`config.mk`:
```
export PLATFORM = asap7
export DESIGN_NAME = aes_req_scheduler
export DESIGN_NICKNAME = d
export VERILOG_FILES = /design/src/rtl/aes_sched_pkg.sv /design/src/rtl/rr_arbiter2.sv /design/src/rtl/aes_req_scheduler.sv
export SDC_FILE = /design/constraint.sdc
export NUM_CORES = 1
export LEC_CHECK = 0
export BUFFER_PORTS_ARGS = -buffer_cell BUFx3_ASAP7_75t_R
export CAP_MARGIN = 20
export CORE_MARGIN = 3
export CORE_UTILIZATION = 44
export CORNER = BC
export CTS_CLUSTER_DIAMETER = 5
export CTS_CLUSTER_SIZE = 28
export DETAILED_ROUTE_END_ITERATION = 8
export PLACE_DENSITY = 0.8
export SLEW_MARGIN = 20
export SYNTH_ARGS = -nofsm -noshare
export SYNTH_HDL_FRONTEND = slang
export SYNTH_SLANG_ARGS = --single-unit
```
`constraint.sdc`:
```
# times in ps, capacitances in fF
create_clock -name clk -period 640 [get_ports clk]
set_input_delay 128 -clock clk [delete_from_list [all_inputs] [get_ports clk]]
set_output_delay 128 -clock clk [all_outputs]
set_load 2 [all_outputs]
```
`src/rtl/aes_sched_pkg.sv`:
```
// Shared types and constants for the two-channel AES request scheduler.
package aes_sched_pkg;

    typedef enum logic [1:0] {
        IDLE,
        ISSUE,
        WAIT,
        RESP
    } sched_state_t;

    localparam logic CH0 = 1'b0;
    localparam logic CH1 = 1'b1;

    localparam int TIMEOUT_DEF = 64;

endpackage

```
`src/rtl/rr_arbiter2.sv`:
```
// Two-way round-robin arbiter: on a tie, the channel that did not win last time is granted.
module rr_arbiter2
    import aes_sched_pkg::*;
(
    input  logic [1:0] req,
    input  logic       last_grant,
    output logic [1:0] gnt,
    output logic       gnt_id
);

    always_comb begin
        gnt_id = CH0;
        if (req == 2'b11) begin
            gnt_id = ~last_grant;
        end else if (req[1]) begin
            gnt_id = CH1;
        end

        gnt = 2'b00;
        if (req != 2'b00) begin
            gnt = (gnt_id == CH1) ? 2'b10 : 2'b01;
        end
    end

endmodule

```
`src/rtl/aes_req_scheduler.sv`:
```
// Shares one AES-128 core between two requesters; round-robin issue, key reload only on key change,
// timeout-protected wait and a tagged valid/ready response.
//
// state | meaning
// IDLE  | waiting for a request; rX_ready offered to the granted channel
// ISSUE | one-cycle core_start, loaded key bookkeeping
// WAIT  | waiting for core_done or timeout
// RESP  | response held until rsp_ready
module aes_req_scheduler
    import aes_sched_pkg::*;
#(
    parameter int DATA_W  = 128,
    parameter int TIMEOUT = TIMEOUT_DEF
) (
    input  logic              clk,
    input  logic              reset,

    input  logic              r0_valid,
    output logic              r0_ready,
    input  logic              r0_encrypt,
    input  logic [DATA_W-1:0] r0_data,
    input  logic [DATA_W-1:0] r0_key,

    input  logic              r1_valid,
    output logic              r1_ready,
    input  logic              r1_encrypt,
    input  logic [DATA_W-1:0] r1_data,
    input  logic [DATA_W-1:0] r1_key,

    input  logic              key_flush,

    output logic              core_start,
    output logic              core_sel_cypher,
    output logic              core_key_change,
    output logic [DATA_W-1:0] core_data_in,
    output logic [DATA_W-1:0] core_key,
    input  logic              core_done,
    input  logic [DATA_W-1:0] core_data_out,

    output logic              rsp_valid,
    input  logic              rsp_ready,
    output logic              rsp_id,
    output logic              rsp_err,
    output logic [DATA_W-1:0] rsp_data
);

    localparam int CNT_W = (TIMEOUT > 2) ? $clog2(TIMEOUT) : 1;
    // WAIT ends on the cycle the incremented count would reach TIMEOUT-1.
    localparam logic [CNT_W-1:0] CNT_LAST = CNT_W'(TIMEOUT - 2);

    sched_state_t      state;
    logic              last_grant;
    logic              key_loaded;
    logic [DATA_W-1:0] loaded_key;
    logic [CNT_W-1:0]  cnt;

    logic [1:0]        gnt;
    logic              gnt_id;
    logic              hs;
    logic [DATA_W-1:0] sel_data;
    logic [DATA_W-1:0] sel_key;
    logic              sel_enc;

    rr_arbiter2 u_arb (
        .req        ({r1_valid, r0_valid}),
        .last_grant (last_grant),
        .gnt        (gnt),
        .gnt_id     (gnt_id)
    );

    assign r0_ready = (state == IDLE) && gnt[0];
    assign r1_ready = (state == IDLE) && gnt[1];
    assign hs       = (state == IDLE) && (gnt != 2'b00);
    assign sel_data = (gnt_id == CH1) ? r1_data    : r0_data;
    assign sel_key  = (gnt_id == CH1) ? r1_key     : r0_key;
    assign sel_enc  = (gnt_id == CH1) ? r1_encrypt : r0_encrypt;

    always_ff @(posedge clk or negedge reset) begin
        if (!reset) begin
            state           <= IDLE;
            last_grant      <= CH1;
            key_loaded      <= 1'b0;
            loaded_key      <= '0;
            cnt             <= '0;
            core_start      <= 1'b0;
            core_sel_cypher <= 1'b0;
            core_key_change <= 1'b0;
            core_data_in    <= '0;
            core_key        <= '0;
            rsp_valid       <= 1'b0;
            rsp_id          <= CH0;
            rsp_err         <= 1'b0;
            rsp_data        <= '0;
        end else begin
            core_start <= 1'b0;
            case (state)
                IDLE: begin
                    if (hs) begin
                        core_data_in    <= sel_data;
                        core_key        <= sel_key;
                        core_sel_cypher <= sel_enc;
                        rsp_id          <= gnt_id;
                        core_start      <= 1'b1;
                        // key_change is registered here, so it must see the flag as it will be during ISSUE
                        core_key_change <= !(key_loaded && !key_flush) || (sel_key != loaded_key);
                        state           <= ISSUE;
                    end
                end
                ISSUE: begin
                    core_key_change <= 1'b0;
                    loaded_key      <= core_key;
                    key_loaded      <= 1'b1;
                    cnt             <= '0;
                    state           <= WAIT;
                end
                WAIT: begin
                    if (core_done) begin
                        rsp_data  <= core_data_out;
                        rsp_err   <= 1'b0;
                        rsp_valid <= 1'b1;
                        state     <= RESP;
                    end else if (cnt == CNT_LAST) begin
                        rsp_data   <= '0;
                        rsp_err    <= 1'b1;
                        rsp_valid  <= 1'b1;
                        key_loaded <= 1'b0;
                        state      <= RESP;
                    end else begin
                        cnt <= cnt + CNT_W'(1);
                    end
                end
                RESP: begin
                    if (rsp_ready) begin
                        rsp_valid  <= 1'b0;
                        last_grant <= rsp_id;
                        state      <= IDLE;
                    end
                end
                default: state <= IDLE;
            endcase

            if (key_flush) begin
                key_loaded <= 1'b0;
            end
        end
    end

endmodule

```
### Word level (Yosys, flattened, before mapping)

Cells that the tools add are included.

* register bits: 528
* input bits: 649
* word-level logic and storage cells: 82

* reduce and logical (&&, ||, !) cells: 23
* eq/ne operators: 13
* bitwise logic cells: 1
* multiplexer cells: 30
* add/sub/neg operators: 1

Operators by type and width (count)
* $mux W128: 4
* $ne A128 B128 Y1: 1
* $mux W1: 13
* $mux W2: 6
* $mux W6: 2
* $pmux W6 S2: 1
* $reduce_and A3 Y1: 4
* $reduce_bool A2 Y1: 6
* $ne A3 B3 Y1 const B: 3
* $ne A2 B2 Y1 const B: 4
* $pmux W2 S4: 1
* $reduce_and A2 Y1: 4
* $add A6 B1 Y6 const B: 1
* $eq A2 B2 Y1 const B: 3
* $eq A6 B6 Y1 const B: 1
* $pmux W1 S2: 3
* $logic_and A1 B1 Y1: 4
* $reduce_bool A3 Y1: 1
* $eq A2 B1 Y1 const B: 1
* $logic_not A1 Y1: 2
* $logic_not A2 Y1: 1
* $logic_or A1 B1 Y1: 1
* $not A1 Y1: 1

### Depth between registers and ports, before layout

Gate-level depths: netlist (run 1).

* depth after elaboration: 8
* mapped depth: 11
* mapped depth without buffers: 9

### Modules after synthesis

Synthesis (run 1) repeated with hierarchy kept, for this count alone.

* cell total of the unflattened synthesis: 2754
* area, all modules: 392.960 um^2

By module, submodules not included
* aes_req_scheduler: cells each 2750, area an instance 392.610 um^2, sequential area each 200.154 um^2, times used 1
* rr_arbiter2: cells each 4, area an instance 0.350 um^2, sequential area each 0.000 um^2, times used 1

### Least setup slack after synthesis (run 1)

No wires, ideal clock.

* kind: input -> output
* start: in r1_valid
* end: out r1_ready
* cell stages on the path: 8
* arrival: 292.1 ps
* required time: 512.0 ps
* path slack: 219.9 ps
* buffers on the path: 4
* path through: BUFx3 -> BUFx2 -> OR2x2 -> NAND3x1 -> INVx2 -> AND2x2 -> BUFx2 -> BUFx2

* longest elaborated chain between the ends: 5
* elaborated cells on any way between the ends: 7
* classes of those cells: eq/ne: 1; mux: 4; reduce/logical: 2

Ends and longest elaborated chain
* start: declaration: line aes_req_scheduler.sv:24 `input logic r1_valid,`
* $eq A2 B2 Y1 or $mux W1 (tied branches): line rr_arbiter2.sv:13, rr_arbiter2.sv:15
* $mux W1: line rr_arbiter2.sv:13 `if (req == 2'b11) begin`
* $mux W2: line rr_arbiter2.sv:21 `gnt = (gnt_id == CH1) ? 2'b10 : 2'b01;`
* $mux W2 (*): line rr_arbiter2.sv:20 `if (req != 2'b00) begin`
* $logic_and A1 B1 Y1 (*): line aes_req_scheduler.sv:72 `assign r1_ready = (state == IDLE) && gnt[1];`
* end: declaration: line aes_req_scheduler.sv:25 `output logic r1_ready,`

Mark *: on every way between the ends. The rest lies on a longest branch, timed or not.

### Worst setup path after layout (run 1)

* start: in r1_valid
* end: out r0_ready

* longest elaborated chain between the ends: 5
* elaborated cells on any way between the ends: 7
* classes of those cells: eq/ne: 1; mux: 4; reduce/logical: 2

Ends and longest elaborated chain
* $eq A2 B2 Y1 or $mux W1 (tied branches): line rr_arbiter2.sv:13, rr_arbiter2.sv:15
* $mux W1: line rr_arbiter2.sv:13
* $mux W2: line rr_arbiter2.sv:21
* $mux W2 (*): line rr_arbiter2.sv:20
* $logic_and A1 B1 Y1 (*): line aes_req_scheduler.sv:71 `assign r0_ready = (state == IDLE) && gnt[0];`
* end: declaration: line aes_req_scheduler.sv:19 `output logic r0_ready,`

Marked as above.

==> impl_results.md, run 1 <==
* Gr usage total at 15.6%
* Grt ovf at 0
* Num CTS Buffers at 83
* Sw frac at 34.7%
* Wire length on M3 at 7190 µm
* Syn Inst Count at 2,518
* Hold crit path type: reg -> reg
* Crit end category: output port
* Tcrit/Tclk final at 81.6%
* Synth top area share at 51.8%
* # hold bufs at CTS at 0
* Critical path required time at 512 ps
* Die Span X at 35.6 µm
* Sequential element share of the synthesized area at 51.8%
* Failing checks: slew limit
* Headroom to the max-slew limit at -9.43%
* RSZ-0062 raised after global routing: no
* M4 WL at 4240 µm
* Top-count cell post-synth: DFFASRHQNx1
* Switching pwr at 2.95 mW
* Clock Tree Root: BUFx8
* Internal at 5.56 mW
* CP max stage delay at 57 ps
* Post-layout net count at 4,661
* Final setup margin at 118 ps
* Largest net degree at the start of global routing at 131
* Core Util, Final at 62.0%
* Total number of vias at 33,800
* Status: finished with violations
* Clock group share of total power at 24.2%
* I/O Buffers at 1,040
* Die ar. at 0.00127 mm²
* Wire per inst at 3.99 µm
* CP max stage cell: OAI21x1
* Share of layout cells above drive strength 1 at 49.2%
* H-tree lvl count at 3
* Post-CTS Setup Inserts at 0
* Worst-case clock buffer depth at 3
* Max Clock Skew at 9.68 ps
* Placer Congestion at 0.664
* # diodes at 0
* Least-Margin Pin Slew at 350 ps
* CTS sink cnt at 528
* Clk Latency, worst-skew pair at 81 ps
* 1st-iter DRT viols at 982
* Row cnt at 108
* Max Fanout on Critical Path at 77
* Syn avg cell area at 0.153 µm²
* Core area at 863 µm²
* Fin. max-slew vios at 25
* Async SR Flop Fraction at 100%
* Most frequent CP cell: BUFx3
* Comb power frac at 45.2%
* Pre-CTS WS at 141 ps
* Worst EP arrival at 394 ps
* HPWL Detailed at 14,300 µm
* MaxCap Viol Count at 0
* Clock transition at path regs at 10 ps
* Power Density at 15,900 mW/mm²
* Overall power at 8.51 mW
* Maximum clock frequency at 1920 MHz
* CP Buf/Inv Count at 3
* Final hold vios at 0
* WHS at 47.8 ps
* Delay-heaviest family, CP: buffers and inverters
* Synth cell types at 32
* Hold path cells at 1
* IO Count at 1,041
* Mapped Area at 386 µm²
* Worst setup SP type: primary input
* Setup TNS at 0 ps
* First-pass GRT wire length at 22,800 µm
* Antenna-violating nets left at 0
* Routed WL at 17,400 µm
* Residual DRC at 0
* Initial Util at 44.8%
* Cell leakage power at 288 nW
* CP Cell Sequence: BUFx3 > OAI21x1 > BUFx6f > AND2x2 > BUFx3
* Stages on worst setup path at 5
* Synth warn at 1
* Area Overhead vs Synth at 38.6%
* TritonCTS clock tree: done
* Top cells by area, synth: DFFASRHQNx1 52%, OA21x2 10%, NAND2x1 6.1%
* Post-CTS sizing at 0
* Final setup vio count at 0
* Crit Path Category: in -> out
* First-pass DRT Iterations at 4
* Die Y at 35.6 µm
* Seq pwr share at 30.6%
* Reg2reg path depth at 6
* Vias in the first global route at 28,400
* FF+latch count, synth at 528
* Vias per cell at 7.77
* Final min period at 522 ps
* Commonest cells post-synth: 528 x DFFASRHQNx1, 404 x INVx1, 396 x OA21x2
* Area leader, netlist: DFFASRHQNx1
* Predominant post-synthesis flop cell: DFFASRHQNx1
* Max VDD drop at 4880 µV
* Length of routed wiring on M2 at 4450 µm
worst register-to-register path, stage by stage, from the launching register on:
cell and delay [ps]:
DFFASRHQNx1 41, BUFx6f 26, OA21x2 110, AND2x2 73
BUFx6f 20, BUFx16f 65, AO222x2 116
cell type report:
type / count / area, µm²
Tap cell: 271 / 7.90
Clock inverter: 48 / 7.45
Timing Repair Buffer: 1070 / 94.9
Fill cell: 4115 / 328
Sequential cell: 528 / 200
Clock buffer: 105 / 29.0
Multi-Input combinational cell: 1395 / 155
Inverter: 406 / 17.8
Tie cell: 528 / 23.1
state kept, by name, summed over array words and instances (netlist names):
| register | flops |
|---|---|
| last_grant | 1 |
| rsp_valid | 1 |
| rsp_err | 1 |
| core_data_in | 128 |
| rsp_data | 128 |
| core_key | 128 |
| key_loaded | 1 |
| loaded_key | 128 |
| cnt | 6 |
| core_start | 1 |
| rsp_id | 1 |
| state | 2 |
| core_sel_cypher | 1 |
| core_key_change | 1 |
metrics by stage:
step	cell area, µm²	std cells
after global placement	498	4196
after CTS	534	4349
after detailed placement	498	4196
final	535	4351
after global routing	535	4351
after floorplan	409	3045
per-layer routing:
metal,vias up,track usage (%)
M6,2,0
M7,-,0
M4,741,15.3
M5,16,7.51
M1,11000,-
M2,18300,27.8
M3,3729,27.5
layout by cell type (no fill, tap or decap), types with 3 or more instances in the layout:
master,instances
BUFx3,1055
DFFASRHQNx1,528
TIEHIx1,528
INVx1,404
OA21x2,396
NAND2x1,267
OAI21x1,131
AO21x1,129
AO222x2,129
XOR2x2,94
BUFx16f,79
OA211x2,78
AND2x2,68
AND4x1,24
OR3x1,16
BUFx8,16
INVx4,14
AND5x1,13
INVx5,13
BUFx6f,12
AND3x1,9
OR2x2,8
BUFx2,8
INVx3,8
AOI22x1,7
OA22x2,6
BUFx12,5
CKINVDCx6p67,5
CKINVDCx5p33,4
AOI21x1,3
CKINVDCx12,3
cells by family after synthesis:
| kind of cell | after synthesis | share of synthesized area (%) |
|---|---|---|
| buffers and inverters | 594 | 8.17 |
| xor gates and xnor gates | 95 | 3.95 |
| DFF | 528 | 51.8 |
| AOI/OAI and AO/OA | 887 | 26.5 |
| and+or+nand+nor | 413 | 9.59 |
| other | 1 | 0.0113 |
power groups by stage:
| stage | registers [mW] | logic, mW | clock network [mW] |
|---|---|---|---|
| after floorplan | 2.56 | 2.53 | 0 |
| after global placement | 2.61 | 3.77 | 0 |
| after detailed placement | 2.61 | 3.80 | 0 |
| after CTS | 2.60 | 3.81 | 2.06 |
| after global routing | 2.63 | 3.96 | 2.11 |
| final | 2.60 | 3.84 | 2.06 |
worst paths after layout:
| kind | startpoint | endpoint | slack, ps |
|---|---|---|---|
| worst max-delay path | r1_valid | r0_ready | 118 |
| worst min-delay path | core_key_change$_DFFE_PN0P_ | core_key_change$_DFFE_PN0P_ | 48 |
| worst max register to register | last_grant$_DFFE_PN1P_ | core_data_in[14]$_DFFE_PN0P_ | 179 |
| worst min register to register | core_key_change$_DFFE_PN0P_ | core_key_change$_DFFE_PN0P_ | 48 |
| max in group asynchronous | reset | loaded_key[112]$_DFFE_PN0P_ | 352 |
| min in group asynchronous | reset | rsp_data[123]$_DFFE_PN0P_ | 52 |
(Power assumes the default switching activity.)
==> run 2: changes to the inputs <==
Clock period 640 ps to 485 ps, I/O delays scaled along.
==> run 2 against run 1 <==
Against the previous run:
- the run now ends clean
- sequential share of layout area is 0.23 points lower
- first-iteration DRC count up 10%
- largest cell class unchanged
- clock-buffer cell count up 19
- critical path depth did not move
- power is 35% higher
- register-to-register slack worse by 110 ps
- critical endpoint unchanged
- via count rose by 1.1%
==> impl_results.md, run 2 (same netlist as run 1, synthesis figures left out) <==
* Sw frac at 33.9% (was 34.7%)
* 1st-iter DRT viols at 1,083 (was 982)
* Placer Congestion at 0.676 (was 0.664)
* M4 WL at 4420 µm (was 4240 µm)
* Post-layout net count at 4,677 (was 4,661)
* First-pass GRT wire length at 23,100 µm (was 22,800 µm)
* Wire length on M3 at 7280 µm (was 7190 µm)
* Worst setup SP type: flop (was primary input)
* Final setup vio count at 0 (unchanged)
* Largest net degree at the start of global routing at 132 (was 131)
* Clock transition at path regs at 9 ps (was 10 ps)
* Hold crit path type: in -> async (was reg -> reg)
* Vias per cell at 7.81 (was 7.77)
* Least-Margin Pin Slew at 311 ps (was 350 ps)
* Overall power at 11.5 mW (was 8.51 mW)
* Final hold vios at 0 (unchanged)
* Residual DRC at 0 (unchanged)
* Wire per inst at 4.03 µm (was 3.99 µm)
* Post-CTS sizing at 0 (unchanged)
* Total number of vias at 34,200 (was 33,800)
* IO Count at 1,041 (unchanged)
* Internal at 7.58 mW (was 5.56 mW)
* Fin. max-slew vios at 0 (was 25)
* Max VDD drop at 6630 µV (was 4880 µV)
* Core area at 863 µm² (unchanged)
* Crit end category: output port (unchanged)
* Critical path required time at 388 ps (was 512 ps)
* Maximum clock frequency at 2290 MHz
* MaxCap Viol Count at 0 (unchanged)
* Die ar. at 0.00127 mm² (unchanged)
* HPWL Detailed at 14,600 µm (was 14,300 µm)
* Routed WL at 17,600 µm (was 17,400 µm)
* Cell leakage power at 294 nW (was 288 nW)
* Commonest non-fill, non-tap cells in the layout: 1,062 x BUFx3, 528 x DFFASRHQNx1, 528 x TIEHIx1 (was 1,055 x BUFx3, 528 x DFFASRHQNx1, 528 x TIEHIx1)
* # diodes at 0 (unchanged)
* Initial Util at 44.8% (unchanged)
* Clock group share of total power at 26.1% (was 24.2%)
* Setup TNS at 0 ps (unchanged)
* Tcrit/Tclk final at 90.1%
* Final min period at 437 ps
* Antenna-violating nets left at 0 (unchanged)
* Most common cell after layout, fill and taps aside: BUFx3 (unchanged)
* First-pass DRT Iterations at 5 (was 4)
* Length of routed wiring on M2 at 4450 µm (about the same)
* CTS sink cnt at 528 (unchanged)
* Clock Tree Root: BUFx8 (unchanged)
* Die Y at 35.6 µm (unchanged)
* Share of layout cells above drive strength 1 at 49.5% (was 49.2%)
* H-tree lvl count at 3 (unchanged)
* I/O Buffers at 1,040 (unchanged)
* Max Fanout on Critical Path at 80 (was 77)
* Vias in the first global route at 28,600 (was 28,400)
* Post-CTS Setup Inserts at 0 (unchanged)
* RSZ-0062 raised after global routing: no (unchanged)
* Worst-case clock buffer depth at 3 (unchanged)
* Worst EP arrival at 340 ps (was 394 ps)
* Headroom to the max-slew limit at 2.85% (was -9.43%)
* # hold bufs at CTS at 0 (unchanged)
* TritonCTS clock tree: done (unchanged)
* Grt ovf at 0 (unchanged)
* Row cnt at 108 (unchanged)
* Max Clock Skew at 8.80 ps (was 9.68 ps)
* Gr usage total at 15.9% (was 15.6%)
* Num CTS Buffers at 89 (was 83)
* Seq pwr share at 30.0% (was 30.6%)
* Switching pwr at 3.89 mW (was 2.95 mW)
* Power Density at 21,300 mW/mm² (was 15,900 mW/mm²)
* Status: finished clean (was finished with violations)
* Area Overhead vs Synth at 39.4% (was 38.6%)
* Comb power frac at 43.9% (was 45.2%)
* Die Span X at 35.6 µm (unchanged)
* Clk Latency, worst-skew pair at 81 ps (about the same)
* Crit Path Category: reg -> out (was in -> out)
## run 2: cell count changes in the layout (fill, tap and decap cells not counted), sizes merged
cell	before	now
BUF	1175	1204
CKINVDC	12	3
INV	442	444
## run 2: area by class of cell
cell class                      instances  area [µm²]
Tap cell                              271        7.90
Inverter                              406        17.8
Timing Repair Buffer                 1080        96.0
Multi-Input combinational cell       1395         155
Sequential cell                       528         200
Tie cell                              528        23.1
Clock buffer                          124        34.3
Clock inverter                         41        4.43
Fill cell                            4056         324
## run 2: path summary, 6_finish.rpt
| path | depth (start not counted) | to | slack (ps) | from |
|---|---|---|---|---|
| setup / recovery | 5 | r0_ready | 48 | last_grant$_DFFE_PN1P_ |
| hold / removal | 1 | rsp_data[78]$_DFFE_PN0P_ | 18 | reset |
| setup reg to reg | 6 | core_data_in[122]$_DFFE_PN0P_ | 71 | last_grant$_DFFE_PN1P_ |
| hold reg to reg | 2 | loaded_key[100]$_DFFE_PN0P_ | 48 | core_key[100]$_DFFE_PN0P_ |
| max in group asynchronous | 2 | loaded_key[112]$_DFFE_PN0P_ | 288 | reset |
| min in group clk | 2 | rsp_data[40]$_DFFE_PN0P_ | 30 | core_data_out[40] |
## run 2: metal layers
metal / track usage (%) / part of all wire (%) / vias up
M6: 0 / 0.12 / 2
M5: 7.51 / 8.3 / 20
M2: 28.3 / 25 / 18400
M1: - / - / 11000
M4: 15.8 / 25 / 777
M7: 0 / 0 / -
M3: 27.9 / 41 / 3980
## run 2: power by group through the flow
stage / clock network, mW / logic, mW / registers, mW
floorplan: 0 / 3.34 / 3.37
global placement: 0 / 4.95 / 3.45
detailed placement: 0 / 4.99 / 3.46
CTS: 2.99 / 5.01 / 3.44
global route: 3.06 / 5.20 / 3.48
finish: 2.99 / 5.04 / 3.45
## run 2: through the flow
| step | hold slack (ps) | worst slack (ps) | instances | utilization, % | cell area [µm²] |
|---|---|---|---|---|---|
| final | 17.9 | 48.2 | 4373 | 62.4 | 538 |
| after global routing | 14.8 | 52.0 | 4373 | 62.4 | 538 |
| after CTS | 11.7 | 71.3 | 4371 | 62.3 | 538 |
| after detailed placement | 47.9 | 84.1 | 4206 | 57.8 | 499 |
| after global placement | 47.5 | 85.5 | 4206 | 57.8 | 499 |
| after floorplan | 37.2 | 127 | 3045 | - | 409 |
## run 2: worst max-delay path: stages, from the launching register on
cell,delay [ps]
DFFASRHQNx1,38
BUFx3,28
OAI21x1,18
BUFx6f,27
AND2x2,55
BUFx3,27
==> run 3: changes to the inputs <==
Settings changed: PLACE_DENSITY 0.8 to 0.78.
==> run 3 against run 2 <==
Against the previous run:
- the flow now finishes with violations (slew limit)
- clock power down 8.4%
- clock-buffer cell count down 22
- worst setup slack better by 40 ps
- sequential power about the same
- worst hold slack worse by 3.8 ps
- critical path type is now in -> out
- sequential share of layout area about the same
- via count down 0.60%
==> impl_results.md, run 3 (same netlist as run 1, synthesis figures left out) <==
* Initial Util at 44.8% (unchanged)
* Post-layout net count at 4,668 (was 4,677)
* Worst-case clock buffer depth at 3 (unchanged)
* Final hold vios at 0 (unchanged)
* Grt ovf at 0 (unchanged)
* Post-CTS Setup Inserts at 0 (unchanged)
* Max VDD drop at 6170 µV (was 6630 µV)
* Num CTS Buffers at 84 (was 89)
* Max Clock Skew at 9.27 ps (was 8.80 ps)
* Worst Setup SP: r1_valid (was last_grant$_DFFE_PN1P_)
* Status: finished with violations (was finished clean)
* Hold crit path type: in -> async (unchanged)
* Worst EP arrival at 300 ps (was 340 ps)
* Maximum clock frequency at 2520 MHz (was 2290 MHz)
* Die Span X at 35.6 µm (unchanged)
* IO Count at 1,041 (unchanged)
* Reg2reg path depth at 5 (was 6)
* Gr usage total at 15.6% (was 15.9%)
* RSZ-0062 raised after global routing: no (unchanged)
* HPWL Detailed at 14,200 µm (was 14,600 µm)
* Routed WL at 17,300 µm (was 17,600 µm)
* Final setup vio count at 0 (unchanged)
* Commonest non-fill, non-tap cells in the layout: 1,051 x BUFx3, 528 x DFFASRHQNx1, 528 x TIEHIx1 (was 1,062 x BUFx3, 528 x DFFASRHQNx1, 528 x TIEHIx1)
* Row cnt at 108 (unchanged)
* Worst setup SP type: primary input (was flop)
* Die Y at 35.6 µm (unchanged)
* Share of layout cells above drive strength 1 at 49.3% (was 49.5%)
* Final min period at 397 ps (was 437 ps)
* Vias in the first global route at 28,300 (was 28,600)
* H-tree lvl count at 3 (unchanged)
* Area Overhead vs Synth at 39.4% (about the same)
* RR Endpoint: rsp_data[20]$_DFFE_PN0P_ (was core_data_in[122]$_DFFE_PN0P_)
* Most common cell after layout, fill and taps aside: BUFx3 (unchanged)
* Post-CTS sizing at 0 (unchanged)
* Least-Margin Pin Slew at 433 ps (was 311 ps)
* Wire per inst at 3.97 µm (was 4.03 µm)
* Vias per cell at 7.79 (was 7.81)
* Power Density at 20,900 mW/mm² (was 21,300 mW/mm²)
* R2R setup slack at 122 ps (was 71 ps)
* Residual DRC at 0 (unchanged)
* # hold bufs at CTS at 0 (unchanged)
* Largest net degree at the start of global routing at 152 (was 132)
* TritonCTS clock tree: done (unchanged)
* Clock transition at path regs at 8 ps (was 9 ps)
* Die ar. at 0.00127 mm² (unchanged)
* Core Util, Final at 62.4% (about the same)
* R2R Path Start: state[0]$_DFFE_PN0P_ (was last_grant$_DFFE_PN1P_)
* First-pass DRT Iterations at 4 (was 5)
* Clock Tree Root: BUFx8 (unchanged)
* Failing checks: slew limit
* Crit end category: output port (unchanged)
* First-pass GRT wire length at 22,700 µm (was 23,100 µm)
* Fin. max-slew vios at 178 (was 0)
* Tcrit/Tclk final at 81.9% (was 90.1%)
* Max Fanout on Critical Path at 39 (was 80)
* Cell leakage power at 293 nW (was 294 nW)
* I/O Buffers at 1,040 (unchanged)
* 1st-iter DRT viols at 1,009 (was 1,083)
* Crit Path Category: in -> out (was reg -> out)
* MaxCap Viol Count at 0 (unchanged)
* Total number of vias at 34,000 (was 34,200)
* Antenna-violating nets left at 0 (unchanged)
* Clk Latency, worst-skew pair at 82 ps (was 81 ps)
* Setup TNS at 0 ps (unchanged)
* # diodes at 0 (unchanged)
* Core area at 863 µm² (unchanged)
* Placer Congestion at 0.689 (was 0.676)
* Headroom to the max-slew limit at -35.3% (was 2.85%)
* CTS sink cnt at 528 (unchanged)
* Critical path required time at 388 ps (about the same)
==> run 3: cell types whose count changed in the layout (fill, tap and decap cells not counted), moves of 3 or more <==
cell / previous run / this run
BUFx12: 18 / 7
BUFx16f: 86 / 79
BUFx24: 0 / 3
BUFx3: 1062 / 1051
BUFx8: 17 / 13
CKINVDCx12: 0 / 3
CKINVDCx5p33: 2 / 5
CKINVDCx6p67: 1 / 6
INVx3: 13 / 5
INVx5: 13 / 20
==> run 3: layout make-up <==
class,count,area [µm²]
repair buffers,1076,97.2
flip-flops and latches,528,200
fillers,4130,324
well taps,271,7.90
tie cells,528,23.1
multi-input cells,1395,155
inverters,406,17.8
clock buffers,102,28.3
clock inverters,52,9.20
==> run 3: worst max-delay path, stage by stage <==
cell and delay (ps):
BUFx3 27, OR2x2 32, NAND3x2 22, INVx2 18, AND2x2 44, BUFx3 34
==> run 3: per-layer routing <==
metal	wire, µm	vias to the layer above	part of all wire, %	global-route usage (%)
M6	20	4	0.12	0.0337
M4	4230	739	24	14.7
M2	4480	18300	26	28.4
M5	1390	24	8.0	7.13
M7	0	-	0	0
M3	7200	3875	42	27.5
M1	-	11000	-	-
==> run 3: worst max path at each step <==
stage	to	slack, ps	cells after the start
4_1_cts	r1_ready	89	4
3_3_place_gp	r1_ready	98	6
3_5_place_dp	r1_ready	95	6
6_report	r1_ready	88	6
2_1_floorplan	r1_ready	127	8
5_1_grt	r1_ready	79	4
==> run 3: through the flow <==
step	instances	hold slack, ps	total power, mW	instance area [µm²]	setup slack (ps)
finish	4358	14.1	11.2	539	87.9
global route	4358	13.7	11.5	539	78.7
global placement	4200	47.5	8.40	500	97.7
detailed placement	4200	47.4	8.44	500	95.0
floorplan	3045	37.2	6.72	409	127
CTS	4354	12.8	11.2	537	89.4
==> run 3: power by group <==
part | switching (mW) | total, mW | internal [mW]
logic | 2.34 | 5.05 | 2.71
registers | 0.571 | 3.44 | 2.87
clock network | 1.00 | 2.74 | 1.74
total | 3.92 | 11.2 | 7.32
